[config.mk]
export PLATFORM = asap7
export DESIGN_NAME = fetch_queue_stage
export DESIGN_NICKNAME = d
export VERILOG_FILES = /design/src/rtl/fetch_pkg.sv /design/src/rtl/fetch_queue_fifo.sv /design/src/rtl/fetch_queue_stage.sv
export SDC_FILE = /design/constraint.sdc
export NUM_CORES = 1
export LEC_CHECK = 0
export ABC_AREA = 1
export CAP_MARGIN = 20
export CORE_UTILIZATION = 55
export CORNER = BC
export DETAILED_ROUTE_END_ITERATION = 10
export DONT_BUFFER_PORTS = 1
export GPL_TIMING_DRIVEN = 0
export HOLD_SLACK_MARGIN = 6.0
export PLACE_DENSITY_LB_ADDON = 0.12
export SYNTH_ARGS = -nofsm -noshare
export SYNTH_HDL_FRONTEND = slang
export SYNTH_HIERARCHICAL = 1
export SYNTH_MINIMUM_KEEP_SIZE = 0
export SYNTH_SLANG_ARGS = --single-unit
export TNS_END_PERCENT = 10
[constraint.sdc]
# times in ps, capacitances in fF
create_clock -name clk -period 299 [get_ports clk]
set_input_delay 44.85 -clock clk [delete_from_list [all_inputs] [get_ports clk]]
set_output_delay 44.85 -clock clk [all_outputs]
set_load 10 [all_outputs]
[src/rtl/fetch_pkg.sv]
// Shared definitions for the fetch queue stage.
//   DEF_*          default parameter values for fetch_queue_stage
//   fetch_entry_t  {pc, instruction} record as buffered toward decode
//   sat_add32      32-bit saturating add used by the optional perf counters
package fetch_pkg;

  localparam int unsigned         DEF_INSTR_W  = 33;
  localparam int unsigned         DEF_PC_W     = 33;
  localparam logic [DEF_PC_W-1:0] DEF_RESET_PC = '0;
  localparam int unsigned         DEF_PC_STEP  = 4;
  localparam int unsigned         DEF_DEPTH    = 4;

  typedef struct packed {
    logic [DEF_PC_W-1:0]    pc;
    logic [DEF_INSTR_W-1:0] instruction;
  } fetch_entry_t;

  function automatic logic [31:0] sat_add32(input logic [31:0] a, input logic [31:0] inc);
    logic [32:0] sum;
    sum = {1'b0, a} + {1'b0, inc};
    return sum[32] ? '1 : sum[31:0];
  endfunction

endpackage

[src/rtl/fetch_queue_fifo.sv]
// Circular-buffer FIFO with wrapping pointers, occupancy count and synchronous flush.
// The head entry is read straight out of the storage registers, so a written entry
// is visible on head the cycle after it is pushed.
// Ports:
//   clk        rising-edge clock
//   reset      asynchronous active-low reset (storage, pointers, count cleared)
//   flush      empty the FIFO; overrides push and pop
//   push       write push_data (ignored when full and not popping)
//   push_data  entry to write
//   pop        drop the head entry (ignored when empty)
//   head       oldest entry
//   count      number of valid entries, 0..DEPTH
module fetch_queue_fifo #(
  parameter int unsigned WIDTH = 8,
  parameter int unsigned DEPTH = 4
) (
  input  logic                     clk,
  input  logic                     reset,
  input  logic                     flush,
  input  logic                     push,
  input  logic [WIDTH-1:0]         push_data,
  input  logic                     pop,
  output logic [WIDTH-1:0]         head,
  output logic [$clog2(DEPTH):0]   count
);

  localparam int unsigned PTR_W = $clog2(DEPTH);
  localparam int unsigned CNT_W = PTR_W + 1;

  logic [WIDTH-1:0] mem_q [DEPTH];
  logic [PTR_W-1:0] wr_ptr_q;
  logic [PTR_W-1:0] rd_ptr_q;
  logic [CNT_W-1:0] count_q;
  logic             do_push;
  logic             do_pop;

  always_comb begin
    do_pop  = pop && !flush && (count_q != '0);
    // Full is fine as long as the head leaves in the same cycle.
    do_push = push && !flush && ((count_q != CNT_W'(DEPTH)) || do_pop);
  end

  always_ff @(posedge clk or negedge reset) begin
    if (!reset) begin
      for (int unsigned i = 0; i < DEPTH; i++) begin
        mem_q[i] <= '0;
      end
      wr_ptr_q <= '0;
      rd_ptr_q <= '0;
      count_q  <= '0;
    end else if (flush) begin
      wr_ptr_q <= '0;
      rd_ptr_q <= '0;
      count_q  <= '0;
    end else begin
      if (do_push) begin
        mem_q[wr_ptr_q] <= push_data;
        wr_ptr_q        <= wr_ptr_q + 1'b1;
      end
      if (do_pop) begin
        rd_ptr_q <= rd_ptr_q + 1'b1;
      end
      unique case ({do_push, do_pop})
        2'b10:   count_q <= count_q + 1'b1;
        2'b01:   count_q <= count_q - 1'b1;
        default: count_q <= count_q;
      endcase
    end
  end

  assign head  = mem_q[rd_ptr_q];
  assign count = count_q;

endmodule

[src/rtl/fetch_queue_stage.sv]
// Instruction fetch stage: owns the fetch PC, issues in-order requests to instruction
// memory, buffers {pc, instruction} pairs in a DEPTH-entry queue and hands them to
// decode over valid/ready. A redirect flushes the queue and drops in-flight responses.
// Optional feature: define FETCH_PERF_CNT_EN to add 32-bit saturating perf counters.
// Ports:
//   clk, reset                       clock (rising edge), async active-low reset
//   hold                             stall issue and dequeue (responses still land)
//   redirect_valid, redirect_pc      branch/jump redirect, highest priority
//   imem_req_valid/ready, imem_addr  request channel to instruction memory
//   imem_rsp_valid, imem_rsp_data    in-order response channel, no backpressure
//   out_valid/ready, out_instruction, out_pc   head entry toward decode
//   perf_fetched/flushed/stall       (FETCH_PERF_CNT_EN only) dequeues, discarded
//                                    entries plus dropped responses, idle-output cycles
module fetch_queue_stage
  import fetch_pkg::*;
#(
  parameter int unsigned     INSTR_W  = DEF_INSTR_W,
  parameter int unsigned     PC_W     = DEF_PC_W,
  parameter logic [PC_W-1:0] RESET_PC = PC_W'(DEF_RESET_PC),
  parameter int unsigned     PC_STEP  = DEF_PC_STEP,
  parameter int unsigned     DEPTH    = DEF_DEPTH
) (
  input  logic               clk,
  input  logic               reset,
  input  logic               hold,
  input  logic               redirect_valid,
  input  logic [PC_W-1:0]    redirect_pc,
  output logic               imem_req_valid,
  input  logic               imem_req_ready,
  output logic [PC_W-1:0]    imem_addr,
  input  logic               imem_rsp_valid,
  input  logic [INSTR_W-1:0] imem_rsp_data,
  output logic               out_valid,
  input  logic               out_ready,
  output logic [INSTR_W-1:0] out_instruction,
  output logic [PC_W-1:0]    out_pc
`ifdef FETCH_PERF_CNT_EN
  ,
  output logic [31:0]        perf_fetched,
  output logic [31:0]        perf_flushed,
  output logic [31:0]        perf_stall
`endif
);

  localparam int unsigned CNT_W   = $clog2(DEPTH) + 1;
  localparam int unsigned ENTRY_W = PC_W + INSTR_W;

  logic [PC_W-1:0]    fetch_pc_q, fetch_pc_d;
  logic [CNT_W-1:0]   drop_cnt_q, drop_cnt_d;
  logic [CNT_W-1:0]   q_count;
  logic [CNT_W-1:0]   outstanding;
  logic [CNT_W:0]     credit_used;
  logic [ENTRY_W-1:0] q_head;
  logic [PC_W-1:0]    pcq_head;
  logic               req_accept;
  logic               rsp_drop;
  logic               rsp_keep;
  logic               deq;

  // Issue credit covers both queued entries and live requests, so every kept
  // response is guaranteed a queue slot. Reset gates the valid so nothing is
  // requested while the stage is held in reset.
  always_comb begin
    credit_used    = {1'b0, q_count} + {1'b0, outstanding};
    imem_req_valid = reset && !hold && !redirect_valid &&
                     (credit_used < (CNT_W + 1)'(DEPTH));
    imem_addr      = fetch_pc_q;
    req_accept     = imem_req_valid && imem_req_ready;
  end

  // Responses belonging to requests issued before a redirect are dropped, including
  // one that arrives in the redirect cycle itself.
  always_comb begin
    rsp_drop = imem_rsp_valid && (redirect_valid || (drop_cnt_q != '0));
    rsp_keep = imem_rsp_valid && !rsp_drop;
  end

  always_comb begin
    out_valid = (q_count != '0) && !hold;
    deq       = out_valid && out_ready && !redirect_valid;
  end

  always_comb begin
    fetch_pc_d = fetch_pc_q;
    if (redirect_valid) begin
      fetch_pc_d = redirect_pc;
    end else if (req_accept) begin
      fetch_pc_d = fetch_pc_q + PC_W'(PC_STEP);
    end
  end

  // Every live request becomes a pending drop on redirect; consecutive redirects
  // keep adding to the same counter.
  always_comb begin
    drop_cnt_d = drop_cnt_q;
    if (redirect_valid) begin
      drop_cnt_d = drop_cnt_q + outstanding - CNT_W'(imem_rsp_valid);
    end else if (rsp_drop) begin
      drop_cnt_d = drop_cnt_q - 1'b1;
    end
  end

  always_ff @(posedge clk or negedge reset) begin
    if (!reset) begin
      fetch_pc_q <= RESET_PC;
      drop_cnt_q <= '0;
    end else begin
      fetch_pc_q <= fetch_pc_d;
      drop_cnt_q <= drop_cnt_d;
    end
  end

  // PC FIFO: address of each live request. A redirect empties it, so it only ever
  // tracks requests whose responses will be kept; its occupancy is the outstanding
  // count, and dropped responses never pop it.
  fetch_queue_fifo #(
    .WIDTH(PC_W),
    .DEPTH(DEPTH)
  ) u_pc_fifo (
    .clk       (clk),
    .reset     (reset),
    .flush     (redirect_valid),
    .push      (req_accept),
    .push_data (fetch_pc_q),
    .pop       (rsp_keep),
    .head      (pcq_head),
    .count     (outstanding)
  );

  fetch_queue_fifo #(
    .WIDTH(ENTRY_W),
    .DEPTH(DEPTH)
  ) u_instr_queue (
    .clk       (clk),
    .reset     (reset),
    .flush     (redirect_valid),
    .push      (rsp_keep),
    .push_data ({pcq_head, imem_rsp_data}),
    .pop       (deq),
    .head      (q_head),
    .count     (q_count)
  );

  assign out_pc          = q_head[ENTRY_W-1 -: PC_W];
  assign out_instruction = q_head[INSTR_W-1:0];

`ifdef FETCH_PERF_CNT_EN
  logic [31:0] perf_fetched_q;
  logic [31:0] perf_flushed_q;
  logic [31:0] perf_stall_q;
  logic [31:0] flush_inc;

  always_comb begin
    flush_inc = (redirect_valid ? 32'(q_count) : 32'd0) + 32'(rsp_drop);
  end

  always_ff @(posedge clk or negedge reset) begin
    if (!reset) begin
      perf_fetched_q <= '0;
      perf_flushed_q <= '0;
      perf_stall_q   <= '0;
    end else begin
      perf_fetched_q <= sat_add32(perf_fetched_q, 32'(deq));
      perf_flushed_q <= sat_add32(perf_flushed_q, flush_inc);
      perf_stall_q   <= sat_add32(perf_stall_q, 32'(!out_valid));
    end
  end

  assign perf_fetched = perf_fetched_q;
  assign perf_flushed = perf_flushed_q;
  assign perf_stall   = perf_stall_q;
`endif

endmodule

[asap7_excerpts/config.mk]
# Excerpt of asap7/config.mk
# A value set with ?= is a default, which the design's own settings replace.
export DONT_USE_CELLS          = *x1p*_ASAP7* *xp*_ASAP7*
export DONT_USE_CELLS          += SDF* ICG*
export IO_PLACER_H             ?= M4
export IO_PLACER_V             ?= M5
export MIN_ROUTING_LAYER       ?= M2
export MIN_CLK_ROUTING_LAYER   ?= M4
export MAX_ROUTING_LAYER       ?= M7
[asap7_excerpts/tech.lef]
# Excerpt of asap7/lef/asap7_tech_1x_201209.lef
LAYER M2
  TYPE ROUTING ;
  DIRECTION HORIZONTAL ;
  WIDTH 0.018 ;
  PITCH 0.045 0.036 ;
END M2
LAYER M3
  TYPE ROUTING ;
  DIRECTION VERTICAL ;
  PITCH 0.036 ;
  WIDTH 0.018 ;
END M3
LAYER M4
  TYPE ROUTING ;
  DIRECTION HORIZONTAL ;
  PITCH 0.048 ;
  WIDTH 0.024 ;
END M4
LAYER M5
  TYPE ROUTING ;
  DIRECTION VERTICAL ;
  PITCH 0.048 ;
  WIDTH 0.024 ;
END M5
LAYER M6
  TYPE ROUTING ;
  DIRECTION HORIZONTAL ;
  PITCH 0.064 ;
  WIDTH 0.032 ;
END M6
LAYER M7
  TYPE ROUTING ;
  DIRECTION VERTICAL ;
  PITCH 0.064 ;
  WIDTH 0.032 ;
  TYPE ROUTING ;
  DIRECTION VERTICAL ;
END M7
# Excerpt of asap7/lef/asap7sc7p5t_28_R_1x_220121a.lef
SITE asap7sc7p5t
  CLASS CORE ;
  SIZE 0.054 BY 0.270 ;
END asap7sc7p5t
[asap7_excerpts/setRC.tcl]
# Excerpt of asap7/setRC.tcl
# kohm/um and fF/um, for estimates until the routed wires are extracted.
set_layer_rc -layer M2 -resistance 4.62311E-02 -capacitance 1.84542E-01
set_layer_rc -layer M3 -resistance 3.63251E-02 -capacitance 1.53955E-01
set_layer_rc -layer M4 -resistance 2.03083E-02 -capacitance 1.89434E-01
set_layer_rc -layer M5 -resistance 1.93005E-02 -capacitance 1.71593E-01
set_layer_rc -layer M6 -resistance 1.18619E-02 -capacitance 1.76146E-01
set_layer_rc -layer M7 -resistance 1.25311E-02 -capacitance 1.47030E-01
set_wire_rc -signal -resistance 3.23151E-02 -capacitance 1.73323E-01
set_wire_rc -clock -resistance 5.13971E-02 -capacitance 1.44549E-01
[asap7_excerpts/cells.lib]
/* Parts of the Liberty data used for synthesis and timing (excerpt, values as in the source). It
   holds, for a selection of cell families, the type with the most instances after synthesis (run
   1). Some cells of the worst setup path after synthesis (run 1) are included. Some of that path's
   arcs have their delay table, with only the index points near the path's slews and loads. Where
   several tables fit an arc's edges, the slowest sets its delay; tables that set no delay on this
   path are left out. Units and nominal conditions, the same in each file, are given once. Other
   cells, attributes and tables are omitted. */
/* asap7/lib/NLDM/asap7sc7p5t_AO_RVT_FF_nldm_211120.lib.gz */
library (asap7sc7p5t_AO_RVT_FF_nldm_211120) {
  delay_model : table_lookup;
  capacitive_load_unit (1,ff);
  leakage_power_unit : "1pW";
  time_unit : "1ps";
  voltage_unit : "1V";
  nom_temperature : 0;
  nom_voltage : 0.77;
  operating_conditions (PVT_0P77V_0C) {
    process : 1;
    temperature : 0;
    voltage : 0.77;
  }
  lu_table_template (delay_template_7x7_x1) {
    variable_1 : input_net_transition;
    variable_2 : total_output_net_capacitance;
  }
  cell (AO21x1_ASAP7_75t_R) {
    area : 0.08748;
    leakage_power () {
      value : 82.0151;
    }
    pin (Y) {
      direction : output;
      function : "(A1 * A2) + (B)";
    }
    pin (A1) {
      direction : input;
      capacitance : 0.620008;
    }
    pin (A2) {
      direction : input;
      capacitance : 0.634173;
    }
    pin (B) {
      direction : input;
      capacitance : 0.634463;
    }
  }
  cell (AOI21x1_ASAP7_75t_R) {
    area : 0.11664;
    pin (Y) {
      direction : output;
      function : "(!A1 * !B) + (!A2 * !B)";
      timing () {
        related_pin : "B";
        timing_sense : negative_unate;
        timing_type : combinational;
        when : "(A1 * !A2)";
        cell_rise (delay_template_7x7_x1) {
          index_1 ("10, 20, 40");
          index_2 ("1.44, 2.88, 5.76");
          values ( \
            "10.9626, 14.6989, 22.0752", \
            "13.8547, 17.8818, 25.2913", \
            "17.8209, 23.0963, 31.6689" \
          );
        }
      }
    }
    pin (A1) {
      direction : input;
      capacitance : 1.23979;
    }
    pin (A2) {
      direction : input;
      capacitance : 1.08977;
    }
    pin (B) {
      direction : input;
      capacitance : 1.24162;
    }
  }
}
/* asap7/lib/NLDM/asap7sc7p5t_INVBUF_RVT_FF_nldm_220122.lib.gz */
library (asap7sc7p5t_INVBUF_RVT_FF_nldm_211120) {
  lu_table_template (delay_template_7x7_x1) {
    variable_1 : input_net_transition;
    variable_2 : total_output_net_capacitance;
  }
  cell (BUFx12f_ASAP7_75t_R) {
    area : 0.26244;
    pin (Y) {
      direction : output;
      function : "A";
      timing () {
        related_pin : "A";
        timing_sense : positive_unate;
        timing_type : combinational;
        cell_fall (delay_template_7x7_x1) {
          index_1 ("10, 20");
          index_2 ("5.76, 11.52");
          values ( \
            "13.8548, 15.603", \
            "16.8647, 18.6264" \
          );
        }
      }
    }
    pin (A) {
      direction : input;
      capacitance : 2.60175;
    }
  }
}
/* asap7/lib/NLDM/asap7sc7p5t_SIMPLE_RVT_FF_nldm_211120.lib.gz */
library (asap7sc7p5t_SIMPLE_RVT_FF_nldm_250407) {
  lu_table_template (delay_template_7x7) {
    variable_1 : input_net_transition;
    variable_2 : total_output_net_capacitance;
  }
  cell (AND2x4_ASAP7_75t_R) {
    area : 0.1458;
    pin (Y) {
      direction : output;
      function : "(A * B)";
      timing () {
        related_pin : "A";
        timing_sense : positive_unate;
        timing_type : combinational;
        cell_rise (delay_template_7x7) {
          index_1 ("20, 40, 80");
          index_2 ("2.88, 5.76, 11.52");
          values ( \
            "16.8354, 19.3491, 23.6948", \
            "19.2631, 21.8257, 26.2379", \
            "22.5092, 25.1424, 29.6168" \
          );
        }
      }
    }
    pin (A) {
      direction : input;
      capacitance : 1.12829;
    }
    pin (B) {
      direction : input;
      capacitance : 1.0873;
    }
  }
  cell (NAND2x1_ASAP7_75t_R) {
    area : 0.08748;
    cell_leakage_power : 73.0228;
    leakage_power () {
      value : 73.0228;
    }
    pin (Y) {
      direction : output;
      function : "(!A) + (!B)";
    }
    pin (A) {
      direction : input;
      capacitance : 1.07898;
    }
    pin (B) {
      direction : input;
      capacitance : 1.08055;
    }
  }
}
/* asap7/lib/NLDM/asap7sc7p5t_SEQ_RVT_FF_nldm_220123.lib */
library (asap7sc7p5t_SEQ_RVT_FF_nldm_220123) {
  lu_table_template (delay_template_7x7) {
    variable_1 : input_net_transition;
    variable_2 : total_output_net_capacitance;
  }
  cell (DFFASRHQNx1_ASAP7_75t_R) {
    area : 0.37908;
    leakage_power () {
      value : 190.671;
    }
    pin (QN) {
      direction : output;
      function : "IQN";
      timing () {
        related_pin : "CLK";
        timing_sense : non_unate;
        timing_type : rising_edge;
        cell_rise (delay_template_7x7) {
          index_1 ("5, 10");
          index_2 ("2.88, 5.76");
          values ( \
            "46.3054, 55.9834", \
            "47.8334, 57.5094" \
          );
        }
      }
    }
    pin (CLK) {
      direction : input;
      capacitance : 0.503152;
    }
    pin (D) {
      direction : input;
      capacitance : 0.623429;
    }
    pin (RESETN) {
      direction : input;
      capacitance : 0.802909;
    }
    pin (SETN) {
      direction : input;
      capacitance : 1.16446;
    }
    ff (IQN,IQNN) {
      clear : "!SETN";
      clocked_on : "CLK";
      next_state : "!D";
      preset : "!RESETN";
    }
  }
}
* After elaboration in Yosys (flattened, before gate mapping)
Cells that the tools add are included.
Word-level totals: flip-flop bits (word level) 446
Operators by class: add/subtract/negate cells 13, bitwise operators 5, multiplexer cells 28, reduce and logical (&&, ||, !) cells 37, equality and inequality tests 6, magnitude comparators 7
Operators by type and width (number):
- bitwise mux 264 bit | 1
- 2-to-1 mux 66 bit | 3
- 2-to-1 mux 33 bit | 5
- binary-select mux 66 bit (select 2 bit) | 1
- bitwise mux 132 bit | 1
- demux 66 bit (select 2 bit) | 1
- binary-select mux 33 bit (select 2 bit) | 1
- demux 33 bit (select 2 bit) | 1
- adder 33 x 3 -> 33 bit (second input constant) | 1
- logical AND 1 bit | 18
- 2-to-1 mux 2 bit | 8
- nonzero test 3 bit | 5
- >= comparator 3 bit (second input constant) | 4
- 2-to-1 mux 3 bit | 4
- inverter 2 -> 3 bit | 4
- one-hot mux 3 bit (2 select lines) | 2
- nonzero test 2 bit | 6
- subtractor 3 x 1 -> 3 bit (second input constant) | 3
- adder 2 x 1 -> 2 bit (second input constant) | 4
- adder 3 x 1 -> 3 bit (second input constant) | 2
- less-than comparator 3 x 1 -> 1 bit (second input constant) | 2
- inequality test 3 bit (second input constant) | 2
- adder 3 x 3 -> 4 bit | 1
- equality test 2 x 1 -> 1 bit (second input constant) | 2
- 8 further kinds | 14

* Logic depth before layout (Yosys ltp)
Gate-level depths: netlist (run 1).
depth in word-level cells 12, depth in mapped cells 16, mapped depth without buffers 12

* Hierarchy
The synthesis (run 1) kept the hierarchy.
By module, submodules not included:
- fetch_queue_fifo (u_instr_queue) | cells an instance 1283, area each 194.687 µm², sequential area each 102.731 µm², instances 1
- fetch_queue_fifo (u_pc_fifo) | cells an instance 672, area each 100.952 µm², sequential area each 52.692 µm², instances 1
- fetch_queue_stage | cells an instance 387, area each 47.589 µm², sequential area each 13.647 µm², instances 1

* Worst setup path after synthesis (run 1)
OpenSTA, ideal clock, no wires.
kind register to register, from reg u_pc_fifo.count_q[1], in the netlist u_pc_fifo/count[1], to reg u_pc_fifo/mem_q[116] in the netlist's numbering, cell stages (with the launch flop) 16, arrival 291.2 ps, slack -7.1 ps, buffers on the path 4, library setup time 14.8 ps, cells stage by stage DFFASRHQNx1 -> INVx1 -> NAND2x1 -> NAND2x2 -> NOR2x1 -> AND3x1 -> BUFx3 -> BUFx3 -> NAND2x1 -> AOI21x1 -> AND2x4 -> NAND2x2 -> BUFx6f -> BUFx12f -> NAND2x1 -> OA21x2
Between the ends: word-level cells in the longest chain between the ends 7, elaborated cells between the ends (all ways) 11
Ends and longest elaborated chain:
- start: declaration | line fetch_queue_fifo.sv:33 | logic [CNT_W-1:0] count_q;
- start signal: assignment | line fetch_queue_fifo.sv:64 | 2'b10: count_q <= count_q + 1'b1;
- start signal: assignment | line fetch_queue_fifo.sv:65 | 2'b01: count_q <= count_q - 1'b1;
- start signal: assignment | line fetch_queue_fifo.sv:66 | default: count_q <= count_q;
- adder 3 x 3 -> 4 bit | line fetch_queue_stage.sv:64 | credit_used = {1'b0, q_count} + {1'b0, outstanding};
- less-than comparator 4 x 3 -> 1 bit | line fetch_queue_stage.sv:66 | (credit_used < (CNT_W + 1)'(DEPTH));
- logical AND 1 bit | line fetch_queue_stage.sv:65 | imem_req_valid = reset && !hold && !redirect_valid &&
- logical AND 1 bit | line fetch_queue_stage.sv:68 | req_accept = imem_req_valid && imem_req_ready;
- via req_accept | line fetch_queue_stage.sv:55 | logic req_accept;
- logical AND 1 bit (2 in a row) | line fetch_queue_fifo.sv:40 | do_push = push && !flush && ((count_q != CNT_W'(DEPTH)) || do_pop);
- AND reduction 2 bit (no source line)
- end signal: indexed assignment | line fetch_queue_fifo.sv:57 | mem_q[wr_ptr_q] <= push_data;
- end: declaration | line fetch_queue_fifo.sv:30 | logic [WIDTH-1:0] mem_q [DEPTH];
The timed path passes the listed nets, and every way through them passes these cells. A chain may end at the register's enable or synchronous reset.

* Worst setup path after layout (run 1)
from reg u_instr_queue.rd_ptr_q[0], to out out_pc[17]
Between the ends: word-level cells in the longest chain between the ends 4
Ends and longest elaborated chain:
- start: declaration | line fetch_queue_fifo.sv:32 | logic [PTR_W-1:0] rd_ptr_q;
- start signal: assignment | line fetch_queue_fifo.sv:61 | rd_ptr_q <= rd_ptr_q + 1'b1;
- inverter 2 -> 3 bit (not written as such) | line fetch_queue_fifo.sv:71 | assign head = mem_q[rd_ptr_q];
- binary-select mux 66 bit (select 2 bit) | line fetch_queue_fifo.sv:71
- 2-to-1 mux 66 bit (not written as such) (2 in a row) | line fetch_queue_fifo.sv:71
- end: declaration | line fetch_queue_stage.sv:36 | output logic [PC_W-1:0] out_pc
Every way passes these cells. The select of a mux whose other input is x is not followed.

* The excerpt's cells in the synthesized netlist (run 1)
Instances and area:
- NAND2x1 | number 524, area of all instances 45.840 µm²
- AO21x1 | number 473, area of all instances 41.378 µm²
- DFFASRHQNx1 | number 446, area of all instances 169.070 µm²
- AOI21x1 | number 39, area of all instances 4.549 µm²
- BUFx12f | number 3, area of all instances 0.787 µm²
- AND2x4 | number 2, area of all instances 0.292 µm²
- types not in the excerpt (29) | number 855, area of all instances 81.313 µm²
- total | number 2342, area of all instances 343.228 µm²

* Worst setup path after synthesis (run 1), arc by arc
OpenSTA, ideal clock, no wires.
Start of the path: kind register to register, clock arrival at the launching flip-flop 0.0 ps
Arc by arc:
- DFFASRHQNx1 | timing arc CLK->QN, edge in and out rise->rise, input slew 0.0 ps, load capacitance 4.55 fF, cell delay 50.4 ps, arrival at the output 50.4 ps
- INVx1 | timing arc A->Y, edge in and out rise->fall, input slew 36.9 ps, load capacitance 3.89 fF, cell delay 20.9 ps, arrival at the output 71.3 ps
- NAND2x1 | timing arc A->Y, edge in and out fall->rise, input slew 26.7 ps, load capacitance 2.10 fF, cell delay 18.4 ps, arrival at the output 89.7 ps
- NAND2x2 | timing arc A->Y, edge in and out rise->fall, input slew 21.6 ps, load capacitance 3.94 fF, cell delay 10.9 ps, arrival at the output 100.6 ps
- NOR2x1 | timing arc B->Y, edge in and out fall->rise, input slew 13.7 ps, load capacitance 0.65 fF, cell delay 7.8 ps, arrival at the output 108.4 ps
- AND3x1 | timing arc A->Y, edge in and out rise->rise, input slew 9.7 ps, load capacitance 0.69 fF, cell delay 17.1 ps, arrival at the output 125.6 ps
- BUFx3 | timing arc A->Y, edge in and out rise->rise, input slew 8.9 ps, load capacitance 8.95 fF, cell delay 20.3 ps, arrival at the output 145.8 ps
- BUFx3 | timing arc A->Y, edge in and out rise->rise, input slew 20.9 ps, load capacitance 15.71 fF, cell delay 29.6 ps, arrival at the output 175.4 ps
- NAND2x1 | timing arc A->Y, edge in and out rise->fall, input slew 34.4 ps, load capacitance 1.24 fF, cell delay 10.2 ps, arrival at the output 185.7 ps
- AOI21x1 | timing arc B->Y, edge in and out fall->rise, input slew 12.0 ps, load capacitance 4.43 fF, cell delay 19.3 ps, arrival at the output 205.0 ps
- AND2x4 | timing arc A->Y, edge in and out rise->rise, input slew 31.5 ps, load capacitance 5.08 fF, cell delay 20.2 ps, arrival at the output 225.1 ps
- NAND2x2 | timing arc B->Y, edge in and out rise->fall, input slew 12.0 ps, load capacitance 2.48 fF, cell delay 8.0 ps, arrival at the output 233.1 ps
- BUFx6f | timing arc A->Y, edge in and out fall->fall, input slew 12.7 ps, load capacitance 11.16 fF, cell delay 18.4 ps, arrival at the output 251.5 ps
- BUFx12f | timing arc A->Y, edge in and out fall->fall, input slew 13.0 ps, load capacitance 10.81 fF, cell delay 16.3 ps, arrival at the output 267.8 ps
- NAND2x1 | timing arc B->Y, edge in and out fall->rise, input slew 9.1 ps, load capacitance 0.64 fF, cell delay 7.3 ps, arrival at the output 275.1 ps
- OA21x2 | timing arc B->Y, edge in and out rise->rise, input slew 12.4 ps, load capacitance 0.62 fF, cell delay 16.1 ps, arrival at the output 291.2 ps
At the end point: arrival 291.2 ps, data required time 284.2 ps, slack -7.1 ps

==> out/metrics.yaml, run 1 <==
run_status:
  status: "finished with violations"
  violations: "max-slew violations"
detailed_routing:
  routed_wl_um: 8130
  top_layer: "M5"
  vias: 24700
  post-route-drc-count: 0
  first_pass_iters: 4
  postRouteAntennaNets: 0
  wl_m3_um: 4310
  dr_wl_m4_um: 864
  avgViaCountPerCell: 7.47
  m2_length_um: 2770
  drt_iter0_markers: 504
  avgRoutedWirePerCell_um: 2.46
power:
  pwr-share-clk_pct: 21.8
  p_int_mw: 4.57
  p_comb_share_pct: 43.3
  switching_share_pct: 39.0
  p_leak_nw: 242
  worst_ir_drop_vdd_v: 0.00865
  power.switching_mw: 2.93
  powerDensity_nw_per_um2: 18500
  seqPwrFrac_pct: 34.9
global_routing:
  grt_overflow_total: 0
  grt_usage_pct: 13.1
  grt_max_degree: 193
  grt_pass1_wl_um: 12400
  first_global_vias: 22500
die:
  fp.dieW_um: 27.0
  initial_utilization_pct: 55.4
  coreArea_sq_um: 620
  dieArea_sq_um: 728
  die_h_um: 27.0
  fp-row-count: 92
  design.portCount: 174
layout:
  fin_area_sq_um: 406
  syn_to_final_growth_pct: 18.4
  num_antenna_cells: 0
  drive_above_1_share_pct: 32.0
  fin_util_pct: 65.6
  nNetsFinal: 3179
  final_common_cell: "AO21x1"
  final_cells: 3305
  fillCellCount: 3231
  layout_common_cells: "AO21x1, NAND2x1, DFFASRHQNx1, TIEHIx1, BUFx2"
sta:
  post-route-period-util_pct: 99.7
  setup-tns-final_ps: 0
  min_period_ps: 298
  tightest_slew_ps: 353
  hold_viol_final: 0
  rsz0062_at_grt: "true"
  slew_violations: 40
  max_freq_mhz: 3350
  setup_viol: 0
  slew_headroom_pct: -10.2
  fin_ws_ps: 0.912
  fin_skew_ps: 8.88
worst_setup_path:
  crit_required_ps: 254
  cp_data_arrival_time_ps: 253
  end_kind: "output pin"
  setup.worst_path.class: "flop to output pin"
  startpoint_type: "flop"
  crit_fanout: 10
place:
  io_buffers: 0
  dp.cells: 2971
  gp_routability_congestion: 0.588
  hpwl_um: 5570
  pre_cts_slack_ps: -145
  placed_area_sq_um: 369
flow_run:
  maxCapViolCount: 0
clocking:
  cts-root-buf: "BUFx8"
  htreeDepth: 1
  path_clk_slew_ps: 14
  cts_tree: "done"
  clockBufferDepth: 3
  clock_sinks: 446
  clk_latency_ps: 75
  cts_made_buffers: 24
hold_path:
  hp-class: "primary input to asynchronous set/reset pin"
logic_synthesis:
  ys_seq_area_share_pct: 49.3
  synthTopCellsByArea: "DFFASRHQNx1, NAND2x1, AO21x1"
  syn_inst: 2342
  synth_area_sq_um: 343
  synth.avg_cell_area_sq_um: 0.147
  yosysTopAreaCellShare_pct: 49.3
  ys_seq_elements: 446
  yosysWarnings: 34
  ys_types: 35
  yosysTopAreaCell: "DFFASRHQNx1"
[worst max-delay path, cell delays in order, from the launching register on]
cell         delay, ps
DFFASRHQNx1         42
BUFx3               22
INVx3               14
BUFx2               28
AO21x1              22
AO21x1              20
NAND2x2             22
[cells by family (layout without fill, tap and decap cells)]
group | after synthesis | in the layout | synth area share [%]
flip-flops | 446 | 446 | 49.3
XOR/XNOR | 21 | 21 | 0.981
buffers and inverters | 229 | 565 | 4.95
AND/OR/NAND/NOR | 742 | 742 | 19.5
AO/OA/AOI/OAI | 900 | 900 | 25.3
adder cells (fa/ha/maj) | 1 | 1 | 0.0595
other | 3 | 446 | 0.0382
[sequential cells by signal (all words and copies together), names as in the netlist]
name	count
drop_cnt_q	3
u_instr_queue/rd_ptr_q	2
u_instr_queue/count	3
u_instr_queue/mem_q	264
u_pc_fifo/count	3
u_pc_fifo/wr_ptr_q	2
u_pc_fifo/rd_ptr_q	2
u_instr_queue/wr_ptr_q	2
imem_addr	33
u_pc_fifo/mem_q	132
[power by group through the flow]
stage / Combinational [mW] / Clock, mW / Sequential (mW)
6_report: 3.25 / 1.63 / 2.62
5_1_grt: 3.36 / 1.70 / 2.63
4_1_cts: 3.22 / 1.64 / 2.61
3_5_place_dp: 2.91 / 0 / 2.67
3_3_place_gp: 2.86 / 0 / 2.67
2_1_floorplan: 2.63 / 0 / 2.64
[cell usage after synthesis, drive strengths merged]
cell       instances
OAI22              3
AOI21             39
OR3                1
OA211              2
OR2                4
AO31               2
AO21             473
AOI211             1
AND3               7
NAND2            538
NOR2             151
OAI21             42
TIEHI              3
XNOR2              5
FA                 1
AND2              33
NAND3              5
OA21             337
DFFASRHQN        446
INV               66
NOR3               1
AOI22              1
XOR2              16
BUF              163
OR4                2
[worst paths after layout]
check                                          start                        to  slack [ps]  cells after the start
max in group asynchronous                      reset  u_instr_queue/mem_q[194]         103                      4
min in group clk                      imem_req_ready             imem_addr[16]          10                      5
hold / removal                                 reset   u_instr_queue/mem_q[95]           5                      2
hold reg to reg                        drop_cnt_q[2]             drop_cnt_q[2]          42                      1
setup / recovery           u_instr_queue/rd_ptr_q[0]                out_pc[17]         0.9                      6
setup reg to reg                       drop_cnt_q[1]  u_instr_queue/mem_q[204]           6                     13
[cell type report]
type,instances,area [sq um],area share (%)
multi-input cells,1664,161,39.7
clock buffers,38,9.26,2.28
well taps,184,5.37,1.32
plain buffers,162,14.9,3.66
repair buffers,295,23.7,5.82
inverters,66,3.09,0.761
flip-flops and latches,446,169,41.6
clock inverters,4,0.292,0.0717
tie cells,446,19.5,4.80
[stage by stage]
stage | hold WS (ps) | power (mW)
after floorplan | 27.9 | 5.27
after global placement | 41.2 | 5.53
after detailed placement | 36.2 | 5.58
after CTS | 6.03 | 7.48
after global routing | 6.20 | 7.69
final | 5.10 | 7.50
[per-layer routing]
layer / vias up / global-route usage, %
M7: - / 0
M6: 0 / 0
M5: 0 / 1.87
M4: 150 / 2.06
M3: 1714 / 29.2
M2: 14000 / 30.9
M1: 8810 / -
[repair_timing]
item / 4_1_cts / 5_1_grt
hold buffers: 260 / 7
gates cloned: 2 / 1
setup buffers: 10 / 12
endpoints found under the setup margin: 346 / 201
endpoints found under the hold margin: 336 / 13
pin swaps: 26 / 8
(Power assumes the default switching activity.)
==> run 2: changes to the inputs <==
--- a/config.mk
+++ b/config.mk
@@ -7,13 +7,14 @@
 export LEC_CHECK = 0
 export ABC_AREA = 1
 export CAP_MARGIN = 20
-export CORE_UTILIZATION = 55
+export CORE_UTILIZATION = 40
 export CORNER = BC
 export DETAILED_ROUTE_END_ITERATION = 10
 export DONT_BUFFER_PORTS = 1
 export GPL_TIMING_DRIVEN = 0
 export HOLD_SLACK_MARGIN = 6.0
 export PLACE_DENSITY_LB_ADDON = 0.12
+export SETUP_SLACK_MARGIN = 30.0
 export SYNTH_ARGS = -nofsm -noshare
 export SYNTH_HDL_FRONTEND = slang
 export SYNTH_HIERARCHICAL = 1
==> out/metrics.yaml, run 2 (synthesized netlist as in run 1, its figures left out) <==
die:
  initial_utilization_pct: 40.3  # -15 points
  dieArea_sq_um: 979  # +35%
  design.portCount: 174  # unchanged
  fp-row-count: 108  # +17%
  fp.dieW_um: 31.3  # +16%
  coreArea_sq_um: 852  # +37%
  die_h_um: 31.3  # +16%
sta:
  min_period_ps: 292  # -5.73 ps
  setup-tns-final_ps: 0  # unchanged
  slew_violations: 0  # -100%
  max_freq_mhz: 3420  # +2.0%
  setup_viol: 0  # unchanged
  fin_skew_ps: 9.25  # +0.373 ps
  tightest_slew_ps: 224  # -129 ps
  slew_headroom_pct: 30.0  # +40 points
  rsz0062_at_grt: "true"
  post-route-period-util_pct: 97.8  # -1.9 points
  hold_viol_final: 0  # unchanged
  hold_slack_ps: 9.86  # +4.77 ps
global_routing:
  grt_max_degree: 147  # -24%
  first_global_vias: 22500  # -0.12%
  grt_usage_pct: 10.7  # -2.4 points
  grt_overflow_total: 0  # unchanged
  grt_pass1_wl_um: 13200  # +6.5%
power:
  powerDensity_nw_per_um2: 18100  # -2.1%
  finalPower_mw: 7.78  # +3.7%
  worst_ir_drop_vdd_v: 0.00899  # +3.9%
  p_leak_nw: 284  # +18%
clocking:
  clockBufferDepth: 3  # unchanged
  cts_tree: "done"
  htreeDepth: 1  # unchanged
  clk_latency_ps: 75  # about the same
  cts_made_buffers: 25  # +4.2%
  path_clk_slew_ps: 16  # +2 ps
  cts-root-buf: "BUFx8"
  clock_sinks: 446  # unchanged
run_status:
  status: "finished clean"
worst_setup_path:
  cp_data_arrival_time_ps: 347  # +94 ps
  crit_fanout: 7  # -3
  crit_required_ps: 354  # +100 ps
  cp_common_cell: "BUFx6f"
  setup.worst_path.class: "flop to flop"
  cp_num_buf_inv: 5  # +2
  end_kind: "flop"
  crit_path_cell_trace: "BUFx3, AND3x1, AND3x4, NAND2x2, AOI21x1, BUFx6f, AND2x4, NAND2x2, BUFx6f, BUFx6f, BUFx12f, NAND2x1, OA21x2"
  slowest_stage: "DFFASRHQNx1"
  startpoint_type: "flop"
  cp_slowest_stage_delay_ps: 40  # -2 ps
  critical_path.top_delay_family: "simple AND/OR/NAND/NOR gates"
detailed_routing:
  first_pass_iters: 4  # unchanged
  routed_wl_um: 8980  # +11%
  post-route-drc-count: 0  # unchanged
  avgRoutedWirePerCell_um: 2.62  # +6.8%
  avgViaCountPerCell: 7.18  # -4.0%
  vias: 24500  # -0.61%
  postRouteAntennaNets: 0  # unchanged
  drt_iter0_markers: 355  # -30%
place:
  placed_area_sq_um: 372  # +0.79%
  gp_routability_congestion: 0.566  # -3.8%
  hpwl_um: 6040  # +8.4%
  io_buffers: 0  # unchanged
hold_path:
  hp-class: "primary input to flop"
layout:
  drive_above_1_share_pct: 35.5  # +3.5 points
  num_antenna_cells: 0  # unchanged
  fin_area_sq_um: 430  # +5.9%
  syn_to_final_growth_pct: 25.4
  regMostFlops: "u_instr_queue/mem_q"
  layout_common_cells: "AO21x1, DFFASRHQNx1, TIEHIx1, NAND2x1, OA21x2"
  largest_reg_flops: 264  # unchanged
  nNetsFinal: 3206  # +0.85%
  final_common_cell: "AO21x1"
flow_run:
  maxCapViolCount: 0  # unchanged
[run 2: cell count changes in the layout (fill, tap and decap cells not counted), moves of 2 or more]
cell and change:
NOR2x2 +9, BUFx6f +35, NOR2x1 -9, AO21x2 +17
INVx8 +2, BUFx16f +2, NAND2x2 +64, NAND2x1 -64
BUFx3 +16, BUFx2 -87, INVx4 +3, AO21x1 -17
BUFx12 +4, BUFx12f +55
[run 2: metal layers]
metal / share of wire, % / up-vias / track usage [%] / wire, um
M5: 1.8 / 0 / 1.18 / 159
M7: 0 / - / 0 / 0
M2: 39 / 14400 / 25.4 / 3470
M1: - / 8866 / - / -
M3: 52 / 1205 / 23.5 / 4650
M4: 7.8 / 110 / 2.00 / 703
M6: 0 / 0 / 0 / 0
[run 2: cell type report]
class	instances	area [sq um]
multi-input cells	1664	166
clock inverters	7	0.554
clock buffers	38	9.90
fillers	4391	422
flip-flops and latches	446	169
inverters	66	3.24
repair buffers	319	29.5
plain buffers	163	24.6
tie cells	446	19.5
well taps	271	7.90
repair inverters	1	0.146
[run 2: worst register-to-register path, delay by kind of cell (launching register included)]
| family | cells | stage delay (ps) |
|---|---|---|
| AND/OR/NAND/NOR | 6 | 107 |
| buffers and inverters | 5 | 98 |
| flip-flops | 1 | 40 |
| AO/OA/AOI/OAI | 2 | 28 |
[run 2: worst paths after layout]
| path | startpoint | endpoint | slack [ps] | depth (start not counted) |
|---|---|---|---|---|
| max | drop_cnt_q[1] | u_instr_queue/mem_q[120] | 7 | 13 |
| min | imem_rsp_data[29] | u_instr_queue/mem_q[29] | 10 | 4 |
| max reg2reg | drop_cnt_q[1] | u_instr_queue/mem_q[120] | 7 | 13 |
| min reg2reg | drop_cnt_q[2] | drop_cnt_q[2] | 42 | 1 |
| max in group asynchronous | reset | u_instr_queue/mem_q[140] | 125 | 6 |
| min in group asynchronous | reset | u_pc_fifo/mem_q[91] | 21 | 4 |
[run 2: report_power, final]
part           switching (mW)  leakage, nW  total [mW]  internal [mW]
logic                    1.98          217        3.40           1.41
registers               0.235         56.9        2.63           2.40
clock network           0.809         10.1        1.75          0.940
[run 2: stage by stage]
| step | cells | util [%] | setup slack [ps] |
|---|---|---|---|
| after global routing | 3421 | 50.5 | -2.58 |
| after detailed placement | 3058 | 43.6 | -172 |
| after floorplan | 2785 | - | 16.7 |
| after global placement | 3056 | 43.5 | -187 |
| after CTS | 3382 | 48.5 | 3.29 |
| final | 3421 | 50.5 | 6.65 |
[run 2: repair_timing]
action	in CTS	in global routing
hold endpoints to repair	323	22
hold buffers	228	4
setup buffers	39	25
cloned	12	8
pin swaps	23	132
setup endpoints to repair	500	478
==> run 3: changes to the inputs <==
--- a/config.mk
+++ b/config.mk
@@ -7,8 +7,10 @@
 export LEC_CHECK = 0
 export ABC_AREA = 1
 export CAP_MARGIN = 20
+export CORE_MARGIN = 0.75
 export CORE_UTILIZATION = 40
 export CORNER = BC
+export CTS_CLUSTER_SIZE = 20
 export DETAILED_ROUTE_END_ITERATION = 10
 export DONT_BUFFER_PORTS = 1
 export GPL_TIMING_DRIVEN = 0
==> constraint.sdc (replaced) <==
# times in ps, capacitances in fF
create_clock -name clk -period 299 [get_ports clk]
set_input_delay 44.85 -clock clk [delete_from_list [all_inputs] [get_ports clk]]
set_output_delay 44.85 -clock clk [all_outputs]
set_load 2 [all_outputs]
==> out/metrics.yaml, run 3 (synthesized netlist as in run 1, its figures left out) <==
worst_setup_path:
  setup.worst_path.class: "flop to flop"
  crit_required_ps: 356  # +2 ps
  cp_slowest_stage_delay_ps: 48  # +8 ps
  crit_path_cell_trace: "INVx2, NOR2x2, NOR2x2, INVx2, AND3x1, BUFx6f, BUFx12f, NAND2x2, AOI21x1, AND2x4, NAND2x2, BUFx6f, BUFx12f, NAND2x1, OA21x2"
  slowest_stage: "DFFASRHQNx1"
  cp_data_arrival_time_ps: 343  # -5 ps
  crit_fanout: 8  # +1
  startpoint_type: "flop"
  end_kind: "flop"
die:
  initial_utilization_pct: 40.2  # -0.074 points
  fp-row-count: 108  # unchanged
  coreArea_sq_um: 853  # +0.18%
  dieArea_sq_um: 948  # -3.2%
  design.portCount: 174  # unchanged
  fp.dieW_um: 30.8  # -1.6%
  die_h_um: 30.8  # -1.6%
layout:
  nNetsFinal: 3193  # -0.41%
  fin_area_sq_um: 412  # -4.2%
  final_common_cell: "NAND2x1"
  syn_to_final_growth_pct: 20.1
  num_antenna_cells: 0  # unchanged
  drive_above_1_share_pct: 31.0  # -4.6 points
  final_cells: 3398  # -0.67%
  layout_common_cells: "NAND2x1, AO21x1, DFFASRHQNx1, TIEHIx1, OA21x2"
  regMostFlops: "u_instr_queue/mem_q"
  largest_reg_flops: 264  # unchanged
  fillCellCount: 4387  # -0.091%
  fin_util_pct: 48.3  # -2.2 points
sta:
  rsz0062_at_grt: "true"
  max_freq_mhz: 3510  # +2.6%
  post-route-period-util_pct: 95.3  # -2.4 points
  tightest_slew_ps: 274  # +50.3 ps
  slew_violations: 0  # unchanged
  setup_viol: 0  # unchanged
  min_period_ps: 285  # -7.29 ps
  fin_ws_ps: 13.9  # +7.29 ps
  hold_viol_final: 0  # unchanged
  fin_skew_ps: 10.1  # +0.817 ps
  slew_headroom_pct: 14.3  # -16 points
detailed_routing:
  avgViaCountPerCell: 7.27  # +1.3%
  routed_wl_um: 8990  # +0.13%
  first_pass_iters: 4  # unchanged
  postRouteAntennaNets: 0  # unchanged
  drt_iter0_markers: 464  # +31%
  vias: 24700  # +0.59%
  avgRoutedWirePerCell_um: 2.65  # +0.81%
  post-route-drc-count: 0  # unchanged
clocking:
  clock_sinks: 446  # unchanged
  clockBufferDepth: 3  # unchanged
  cts_made_buffers: 26  # +4.0%
  clk_latency_ps: 77  # +2 ps
  htreeDepth: 1  # unchanged
  cts-root-buf: "BUFx8"
  cts_tree: "done"
  path_clk_slew_ps: 16  # about the same
place:
  gp_routability_congestion: 0.563  # -0.48%
  pre_cts_slack_ps: -183  # -11.2 ps
  hpwl_um: 5980  # -0.94%
  placed_area_sq_um: 372  # unchanged
  dp.cells: 3058  # unchanged
  io_buffers: 0  # unchanged
power:
  p_leak_nw: 248  # -13%
  powerDensity_nw_per_um2: 16600  # -8.0%
  finalPower_mw: 6.85  # -12%
  worst_ir_drop_vdd_v: 0.00664  # -26%
global_routing:
  first_global_vias: 22500  # -0.16%
  grt_usage_pct: 11.0  # +0.30 points
  grt_pass1_wl_um: 13300  # +0.67%
  grt_max_degree: 99  # -33%
  grt_overflow_total: 0  # unchanged
run_status:
  status: "finished clean"
flow_run:
  maxCapViolCount: 0  # unchanged
hold_path:
  hp-class: "primary input to asynchronous set/reset pin"
==> run 3: changes by cell type in the layout (fill, tap and decap cells not counted), moves of 6 or more <==
cell / delta
NAND2x1: +115
BUFx2: +50
AO21x2: -17
BUFx12: -6
BUFx16f: +6
AO21x1: +17
BUFx12f: -42
NAND2x2: -115
BUFx4f: +6
BUFx6f: -26
==> run 3: path summary, 6_finish.rpt <==
path                       slack [ps]  cells after the start                   start                        to
hold / removal                     10                      3                   reset  u_instr_queue/mem_q[203]
setup reg to reg                   14                     15  u_instr_queue/count[1]       u_pc_fifo/mem_q[51]
max in group asynchronous         199                      4                   reset             imem_addr[28]
hold reg to reg                    42                      1           drop_cnt_q[2]             drop_cnt_q[2]
setup / recovery                   14                     15  u_instr_queue/count[1]       u_pc_fifo/mem_q[51]
min in group clk                   11                      3          imem_req_ready             imem_addr[14]
==> run 3: where the power goes <==
part / total [mW] / internal, mW / switching (mW)
logic: 2.57 / 1.27 / 1.30
registers: 2.62 / 2.40 / 0.215
clock network: 1.67 / 0.875 / 0.792
==> run 3: repair_timing <==
action	CTS	global route
endpoints found under the setup margin	500	469
setup buffers	30	12
endpoints found under the hold margin	429	0
hold buffers	245	0
pin swaps	9	15
gates cloned	9	8
==> run 3: area by class of cell <==
cell class / count / area, sq um / share of cell area [%]
plain buffers: 163 / 17.0 / 4.12
clock buffers: 36 / 9.39 / 2.28
inverters: 66 / 3.18 / 0.771
multi-input cells: 1664 / 159 / 38.6
flip-flops and latches: 446 / 169 / 41.0
well taps: 271 / 7.90 / 1.92
tie cells: 446 / 19.5 / 4.73
repair buffers: 306 / 27.1 / 6.58
==> run 3: worst max-delay path, delay by kind of cell (launching register included) <==
family                 cells  cell delay, ps
AO/OA/AOI/OAI              2              36
buffers and inverters      6              83
flip-flops                 1              48
AND/OR/NAND/NOR            7              88
==> run 3: metrics by stage <==
step / hold WS [ps] / setup TNS (ps)
floorplan: 27.9 / 0
global placement: 41.8 / -36301
global route: 6.28 / 0
finish: 9.67 / 0
CTS: 6.30 / 0
detailed placement: 35.9 / -34303
==> run 3: routing by layer <==
layer	up-vias	part of all wire (%)	global-route usage, %	wire length (um)
M4	110	7.0	1.65	631
M7	-	0	0	0
M6	0	0	0	0
M3	1292	53	24.4	4760
M1	8830	-	-	-
M2	14500	39	26.2	3470
M5	0	1.5	1.12	139
